### config.mk
export PLATFORM = asap7
export DESIGN_NAME = alu_control
export DESIGN_NICKNAME = d
export VERILOG_FILES = /design/src/rtl/alu_control.sv
export SDC_FILE = /design/constraint.sdc
export NUM_CORES = 1
export LEC_CHECK = 0
export BUFFER_PORTS_ARGS = -buffer_cell BUFx2_ASAP7_75t_R
export CORE_ASPECT_RATIO = 1.4
export CORE_MARGIN = 3
export CORE_UTILIZATION = 40
export CORNER = BC
export DETAILED_ROUTE_END_ITERATION = 10
export GPL_ROUTABILITY_DRIVEN = 0
export SYNTH_ARGS = -nofsm -noshare
export SYNTH_HDL_FRONTEND = slang
export SYNTH_SLANG_ARGS = --single-unit
### constraint.sdc
# times in ps, capacitances in fF
create_clock -name clk -period 550 [get_ports clk]
set_input_delay 110 -clock clk [delete_from_list [all_inputs] [get_ports clk]]
set_output_delay 110 -clock clk [all_outputs]
set_load 1 [all_outputs]
### src/rtl/alu_control.sv
// alu_control: registered MIPS ALU-control decoder.
//   Maps the main-control ALU class and the R-type funct field to a 4-bit
//   ALU operation select one clock after the inputs are sampled. Unsupported
//   decodes are flagged, and a saturating debug counter counts them.
//
// Ports:
//   clk              system clock, rising edge
//   rst              asynchronous active-high reset
//   alu_op[1:0]      00 add, 01 subtract, 10 decode by funct, 11 reserved
//   instruction_5_0  funct field
//   in_valid         qualifies alu_op / instruction_5_0
//   alu_out[3:0]     registered ALU operation select
//   out_valid        registered copy of in_valid
//   illegal          registered unsupported-decode flag
//   illegal_cnt      saturating count of accepted illegal decodes
//
// Build option:
//   ALU_CTRL_EXT_EN  also decode addu/subu/xor/sltu for alu_op=10.
//                    When it is not defined, these four codes are illegal.

module alu_control #(
  parameter int unsigned CNT_W = 8
) (
  input  logic             clk,
  input  logic             rst,
  input  logic [1:0]       alu_op,
  input  logic [5:0]       instruction_5_0,
  input  logic             in_valid,
  output logic [3:0]       alu_out,
  output logic             out_valid,
  output logic             illegal,
  output logic [CNT_W-1:0] illegal_cnt
);

  localparam logic [3:0] OP_AND = 4'b0000;
  localparam logic [3:0] OP_OR  = 4'b0001;
  localparam logic [3:0] OP_ADD = 4'b0010;
  localparam logic [3:0] OP_SUB = 4'b0110;
  localparam logic [3:0] OP_SLT = 4'b0111;
  localparam logic [3:0] OP_NOR = 4'b1100;
  localparam logic [3:0] OP_BAD = 4'b1111;
`ifdef ALU_CTRL_EXT_EN
  localparam logic [3:0] OP_XOR  = 4'b0011;
  localparam logic [3:0] OP_SLTU = 4'b1000;
`endif

  logic [3:0]       alu_out_q, alu_out_d;
  logic             out_valid_q, out_valid_d;
  logic             illegal_q, illegal_d;
  logic [CNT_W-1:0] illegal_cnt_q, illegal_cnt_d;

  logic [3:0]       dec_op;
  logic             dec_illegal;

  // Pure decode of the current inputs; qualified by in_valid below.
  always_comb begin
    dec_op      = OP_BAD;
    dec_illegal = 1'b1;
    case (alu_op)
      2'b00: begin
        dec_op      = OP_ADD;
        dec_illegal = 1'b0;
      end
      2'b01: begin
        dec_op      = OP_SUB;
        dec_illegal = 1'b0;
      end
      2'b10: begin
        dec_illegal = 1'b0;
        case (instruction_5_0)
          6'b100000: dec_op = OP_ADD;
          6'b100010: dec_op = OP_SUB;
          6'b100100: dec_op = OP_AND;
          6'b100101: dec_op = OP_OR;
          6'b101010: dec_op = OP_SLT;
          6'b100111: dec_op = OP_NOR;
`ifdef ALU_CTRL_EXT_EN
          6'b100001: dec_op = OP_ADD;
          6'b100011: dec_op = OP_SUB;
          6'b100110: dec_op = OP_XOR;
          6'b101011: dec_op = OP_SLTU;
`endif
          default: begin
            dec_op      = OP_BAD;
            dec_illegal = 1'b1;
          end
        endcase
      end
      default: begin
        dec_op      = OP_BAD;
        dec_illegal = 1'b1;
      end
    endcase
  end

  // Next state: hold decode outputs when idle, count illegal decodes with saturation.
  always_comb begin
    alu_out_d     = alu_out_q;
    illegal_d     = illegal_q;
    illegal_cnt_d = illegal_cnt_q;
    out_valid_d   = in_valid;
    if (in_valid) begin
      alu_out_d = dec_op;
      illegal_d = dec_illegal;
      if (dec_illegal && (illegal_cnt_q != {CNT_W{1'b1}})) begin
        illegal_cnt_d = illegal_cnt_q + CNT_W'(1);
      end
    end
  end

  // Output registers; reset overrides any decode sampled while rst is high.
  always_ff @(posedge clk or posedge rst) begin
    if (rst) begin
      alu_out_q     <= OP_ADD;
      out_valid_q   <= 1'b0;
      illegal_q     <= 1'b0;
      illegal_cnt_q <= '0;
    end else begin
      alu_out_q     <= alu_out_d;
      out_valid_q   <= out_valid_d;
      illegal_q     <= illegal_d;
      illegal_cnt_q <= illegal_cnt_d;
    end
  end

  assign alu_out     = alu_out_q;
  assign out_valid   = out_valid_q;
  assign illegal     = illegal_q;
  assign illegal_cnt = illegal_cnt_q;

endmodule

== Word-level counts from Yosys, hierarchy flattened ==
Cells that the tools add are included.
Cells by class
  reduce and logical (&&, ||, !) cells: 5
  add/sub/neg operators: 1
  equality and inequality tests: 9
  muxes and demuxes: 4
Operators by type and width (count)
  $eq A6 B6 Y1 const B: 6
  $pmux W4 S6: 1
  $pmux W4 S3: 1
  $add A8 B1 Y8 const B: 1
  $ne A8 B8 Y1 const B: 1
  $reduce_or A6 Y1: 1
  $eq A2 B1 Y1 const B: 1
  $eq A2 B2 Y1 const B: 1
  $logic_not A2 Y1: 1
  $pmux W1 S2: 1
  $reduce_and A2 Y1: 1
  $reduce_or A2 Y1: 1
  $logic_and A1 B1 Y1: 1
  $mux W1: 1
Word-level totals
  register bits: 14
  bits of input ports: 11
  logic and storage cells: 23
  output and inout bits: 14

== Longest topological paths before layout ==
  depth in word-level cells: 6
  mapped depth: 6
  gate-level depth less buffers: 5

== Least setup slack after synthesis ==
Ideal clock, no wire load.
  path type: input to register
  start: input port instruction_5_0[5]
  end: register illegal_cnt_q[6] (netlist: illegal_cnt[6])
  stages on the path: 6
  setup slack: 321.0 ps
  data required time: 535.4 ps
  arrival time: 214.4 ps
  library setup time: 14.6 ps
  buffers on the path: 1
  path through: INVx1 -> OR3x1 -> OR4x1 -> BUFx2 -> NAND2x1 -> OA21x2
Between the ends
  longest elaborated chain between the ends: 6
  elaborated cells on any way between the ends: 11
  those cells by class: 6 x eq/ne; 2 x mux; 3 x reduce/logical
Ends and longest elaborated chain
  start: declaration: RTL line 27  | input logic [5:0] instruction_5_0,
  $eq A6 B6 Y1: RTL line 70  | case (instruction_5_0)
  $reduce_or A6 Y1 (no source line) (*)
  $mux W1 (*): RTL line 70
  $pmux W1 S2 (*): RTL line 59  | case (alu_op)
  $logic_and A1 B1 Y1 (*): RTL line 105  | if (dec_illegal && (illegal_cnt_q != {CNT_W{1'b1}})) begin
  $reduce_and A2 Y1 (no source line) (*)
  end signal: assignment: RTL line 122  | illegal_cnt_q <= illegal_cnt_d;
  end: declaration: RTL line 50  | logic [CNT_W-1:0] illegal_cnt_q, illegal_cnt_d;
Every way passes the cells marked *; elsewhere a longest branch is shown, timed or not.
A chain may end at the register's enable or synchronous reset.

== Final worst setup path ==
  start: register illegal_cnt_q[0] (netlist: illegal_cnt[0])
  end: output port illegal_cnt[0]
RTL lines
  end: declaration: RTL line 32  | output logic [CNT_W-1:0] illegal_cnt
No word-level cell between the ends.

==> flow_summary.html <==
<table>
<tr><th>Metric</th><th>Value</th></tr>
<tr><th colspan="2">Route</th></tr>
<tr><td>Count of TritonRoute iterations in the first routing pass</td><td>2</td></tr>
<tr><td>Remaining design rule violation count</td><td>0</td></tr>
<tr><td>Violation count after the first detailed-routing iteration</td><td>12</td></tr>
<tr><td>Routed via count</td><td>831</td></tr>
<tr><td>Sum of routed wire length over all layers</td><td>259 um</td></tr>
<tr><td>Vias per Instance</td><td>4.89</td></tr>
<tr><td>Routed Antenna Nets</td><td>0</td></tr>
<tr><td>Wire per inst</td><td>1.52 um</td></tr>
<tr><th colspan="2">Place</th></tr>
<tr><td>Total instance count after detailed placement</td><td>167</td></tr>
<tr><td>Count of input and output buffers</td><td>24</td></tr>
<tr><td>Post-detail-place hpwl</td><td>225 um</td></tr>
<tr><th colspan="2">Global routing</th></tr>
<tr><td>Combined global-route utilization of all metal layers</td><td>2.40%</td></tr>
<tr><td>GRT Residual Overflow</td><td>0</td></tr>
<tr><td>First-pass GRT wire length</td><td>388 um</td></tr>
<tr><td>Largest net degree at the start of global routing</td><td>15</td></tr>
<tr><td>Vias in the first global route</td><td>787</td></tr>
<tr><th colspan="2">Synthesis</th></tr>
<tr><td>Total standard cell area after synthesis</td><td>11.9 um2</td></tr>
<tr><td>Synth area leader</td><td>DFFASRHQNx1_ASAP7_75t_R</td></tr>
<tr><td>Proportion of netlist area held by the largest area contributor</td><td>44.6%</td></tr>
<tr><td>Netlist cell types</td><td>23</td></tr>
<tr><td>Synthesized instance count</td><td>86</td></tr>
<tr><td>Share of async-settable or async-resettable flops after synthesis</td><td>100%</td></tr>
<tr><td>Sequential cell area fraction in the yosys report</td><td>44.6%</td></tr>
<tr><td>Commonest register cell after synthesis</td><td>DFFASRHQNx1_ASAP7_75t_R</td></tr>
<tr><td>Number of synthesized register bits</td><td>14</td></tr>
<tr><td>Leading post-synthesis cells by cell area</td><td>DFFASRHQNx1_ASAP7_75t_R (45%), XNOR2x1_ASAP7_75t_R (8.8%), INVx1_ASAP7_75t_R (7.7%)</td></tr>
<tr><td>Per-instance average area after synthesis</td><td>0.139 um2</td></tr>
<tr><td>Count of yosys warnings during synthesis</td><td>1</td></tr>
<tr><th colspan="2">STA</th></tr>
<tr><td>Clk_skew</td><td>2.13 ps</td></tr>
<tr><td>Setup violation total in the final timing report</td><td>0</td></tr>
<tr><td>Clock period minus final worst setup slack</td><td>228 ps</td></tr>
<tr><td>Post-route clock period utilization</td><td>41.5%</td></tr>
<tr><td>Setup repair after global routing missed its margin</td><td>no</td></tr>
<tr><td>Maximum frequency from static timing analysis</td><td>4380 MHz</td></tr>
<tr><td>Final count of hold timing violations</td><td>0</td></tr>
<tr><td>Sum of negative setup slack</td><td>0 ps</td></tr>
<tr><td>Fin. max-slew vios</td><td>0</td></tr>
<tr><td>Relative max-transition margin</td><td>71.7%</td></tr>
<tr><td>Measured slew at the worst slew-check pin</td><td>90.5 ps</td></tr>
<tr><th colspan="2">Pwr</th></tr>
<tr><td>Switching fraction of total power</td><td>36.0%</td></tr>
<tr><td>Total net switching power</td><td>50.2 uW</td></tr>
<tr><td>Combinational group share of total power</td><td>39.1%</td></tr>
<tr><td>Internal power summed over all cells</td><td>89.3 uW</td></tr>
<tr><td>Power Density</td><td>8920 nW/um2</td></tr>
<tr><td>Worst VDD drop</td><td>0.00394 V</td></tr>
<tr><td>Clock network fraction of design power</td><td>13.6%</td></tr>
<tr><td>Power share of the sequential group</td><td>47.3%</td></tr>
<tr><td>Static power due to leakage</td><td>7.49 nW</td></tr>
<tr><th colspan="2">Floorplan</th></tr>
<tr><td>Core box area</td><td>28.2 um2</td></tr>
<tr><td>Vertical die dimension</td><td>12.5 um</td></tr>
<tr><td>Die width</td><td>10.6 um</td></tr>
<tr><td>Number of placed I/O pins</td><td>25</td></tr>
<tr><td>Die area</td><td>132 um2</td></tr>
<tr><td>Effective utilization at floorplan</td><td>42.3%</td></tr>
<tr><td>Num rows</td><td>23</td></tr>
<tr><th colspan="2">Clock tree</th></tr>
<tr><td>CTS tree</td><td>done</td></tr>
<tr><td>Total number of H-tree levels</td><td>1</td></tr>
<tr><td>Number of gates given a new drive strength after cts</td><td>0</td></tr>
<tr><td>Clock latency reported for the late side of the worst-skew pair</td><td>31 ps</td></tr>
<tr><td>Buffers inserted during post-CTS setup optimization</td><td>0</td></tr>
<tr><td>TritonCTS Sinks</td><td>14</td></tr>
<tr><td>Hold buffer count at cts</td><td>0</td></tr>
<tr><td>Clock buffer depth</td><td>2</td></tr>
<tr><td>Inserted Clock Buffers</td><td>3</td></tr>
<tr><td>Clock slew at the register clock pins of the worst setup and hold paths</td><td>17 ps</td></tr>
<tr><td>Cell at the root of the clock tree</td><td>BUFx2_ASAP7_75t_R</td></tr>
<tr><th colspan="2">Final layout</th></tr>
<tr><td>Filler-free cell count of the finished design</td><td>170</td></tr>
<tr><td>Share of post-route cells with drive strength above 1</td><td>31.5%</td></tr>
<tr><td>Diodes inserted</td><td>0</td></tr>
<tr><td>Nets</td><td>137</td></tr>
<tr><td>Area Growth Syn to Fin</td><td>31.3%</td></tr>
<tr><th colspan="2">Critical path</th></tr>
<tr><td>Endpoint class of the critical path</td><td>output port</td></tr>
<tr><td>Number of cells traversed by the worst register-to-register path</td><td>5</td></tr>
<tr><td>Biggest cell delay along the critical path</td><td>55 ps</td></tr>
<tr><td>Start-to-end type of the worst setup path</td><td>reg -&gt; out</td></tr>
<tr><td>Largest driver fanout on the critical path</td><td>4</td></tr>
<tr><td>Largest delay contributor family on the critical path</td><td>flip-flops</td></tr>
<tr><td>Data arrival time of the critical path</td><td>118 ps</td></tr>
<tr><td>Cell at the slowest stage of the critical path</td><td>DFFASRHQNx1_ASAP7_75t_R</td></tr>
<tr><td>CP Launch Type</td><td>register</td></tr>
<tr><td>Levels on crit path</td><td>2</td></tr>
<tr><td>CP Data Required Time</td><td>440 ps</td></tr>
<tr><td>Buffer and inverter count on the worst path</td><td>2</td></tr>
<tr><td>Cell Chain, Critical Path</td><td>INVx1, BUFx2</td></tr>
<tr><th colspan="2">Job</th></tr>
<tr><td>Maximum Capacitance Violations</td><td>0</td></tr>
<tr><th colspan="2">Hold path</th></tr>
<tr><td>Number of cells on the worst hold path</td><td>1</td></tr>
<tr><td>Hold Path Class</td><td>reg -&gt; reg</td></tr>
<tr><th colspan="2">Run status</th></tr>
<tr><td>Result of the run</td><td>finished, final reports clean</td></tr>
</table>
[final timing paths]
kind | start | to | slack [ps]
max in group asynchronous | rst | alu_out[1]$_DFFE_PP1P_ | 414
min | alu_out[3]$_DFFE_PP0P_ | alu_out[3]$_DFFE_PP0P_ | 38
min in group asynchronous | rst | out_valid$_DFF_PP0_ | 97
max | illegal_cnt[0]$_DFFE_PP0P_ | illegal_cnt[0] | 322
max reg2reg | illegal_cnt[1]$_DFFE_PP0P_ | illegal_cnt[4]$_DFFE_PP0P_ | 357
min reg2reg | alu_out[3]$_DFFE_PP0P_ | alu_out[3]$_DFFE_PP0P_ | 38
[stage by stage]
stage	hold WS (ps)	cell area [um2]	worst slack [ps]	total power [mW]	util, %
after floorplan	36.4	12.5	321	0.103	-
after global placement	38.3	15.4	301	0.123	54.8
after detailed placement	38.6	15.4	298	0.124	54.8
after CTS	38.6	15.6	320	0.142	55.5
after global routing	39.1	15.6	316	0.146	55.5
final	38.0	15.6	322	0.140	55.5
[final cells by class]
| class | instances | area [um2] |
|---|---|---|
| multi-input cells | 48 | 5.50 |
| repair buffers | 24 | 1.75 |
| fillers | 168 | 12.5 |
| clock buffers | 3 | 0.219 |
| flip-flops and latches | 14 | 5.31 |
| tie cells | 14 | 0.612 |
| well taps | 46 | 1.34 |
| inverters | 21 | 0.919 |
[layer usage]
metal  vias up  track usage, %  wire length (um)
M1         331               -                 -
M2         444            4.27                85
M3          36            4.18               113
M4          20            1.89                32
M5           0            1.63                27
M6           0               0                 0
M7           -               0                 0
[Yosys cell counts (all sizes together) (2+ instances only)]
| master | count |
|---|---|
| AND3 | 3 |
| AND4 | 5 |
| AO21 | 2 |
| AOI21 | 2 |
| BUF | 2 |
| DFFASRHQN | 14 |
| INV | 21 |
| NAND2 | 7 |
| NOR2 | 5 |
| OA21 | 3 |
| OAI21 | 3 |
| OR4 | 5 |
| XNOR2 | 7 |
[cells by family (layout without fill, tap and decap cells)]
kind of cell    count (synthesis)  in the layout  share of synthesized area, %
compound gates                 13             13                          12.7
xor+xnor                        7              7                          10.2
buf+inv                        23             48                          8.94
flops                          14             14                          44.6
other cells                     1             14                         0.367
simple gates                   28             28                          23.3
[flip-flops by register name, summed over array words and instances (netlist names)]
| name | flops |
|---|---|
| alu_out | 4 |
| out_valid | 1 |
| illegal_cnt | 8 |
| illegal | 1 |
[power by group through the flow]
stage	logic (mW)	clock network, mW	registers [mW]
after detailed placement	0.0560	0	0.0675
after global routing	0.0585	0.0205	0.0674
after floorplan	0.0377	0	0.0656
after global placement	0.0556	0	0.0671
after CTS	0.0561	0.0193	0.0664
final	0.0546	0.0190	0.0660
[placed cells by master (no fill, tap or decap)]
cell and instances:
AND3x1_ASAP7_75t_R 1, OA21x2_ASAP7_75t_R 3, OR2x6_ASAP7_75t_R 1, OAI21x1_ASAP7_75t_R 3, AOI21x1_ASAP7_75t_R 2, INVx1_ASAP7_75t_R 21
NAND2x1_ASAP7_75t_R 7, TIEHIx1_ASAP7_75t_R 14, XNOR2x1_ASAP7_75t_R 6, DFFASRHQNx1_ASAP7_75t_R 14, AND3x2_ASAP7_75t_R 2, XNOR2x2_ASAP7_75t_R 1
BUFx2_ASAP7_75t_R 27, AND4x1_ASAP7_75t_R 1, AO21x1_ASAP7_75t_R 2, AO22x1_ASAP7_75t_R 1, OR4x1_ASAP7_75t_R 5, AND2x2_ASAP7_75t_R 1
OR3x1_ASAP7_75t_R 1, NOR2x1_ASAP7_75t_R 5, AOI211x1_ASAP7_75t_R 1, AND4x2_ASAP7_75t_R 4, OAI22x1_ASAP7_75t_R 1
No activity file was read; power rests on OpenSTA's default activity.
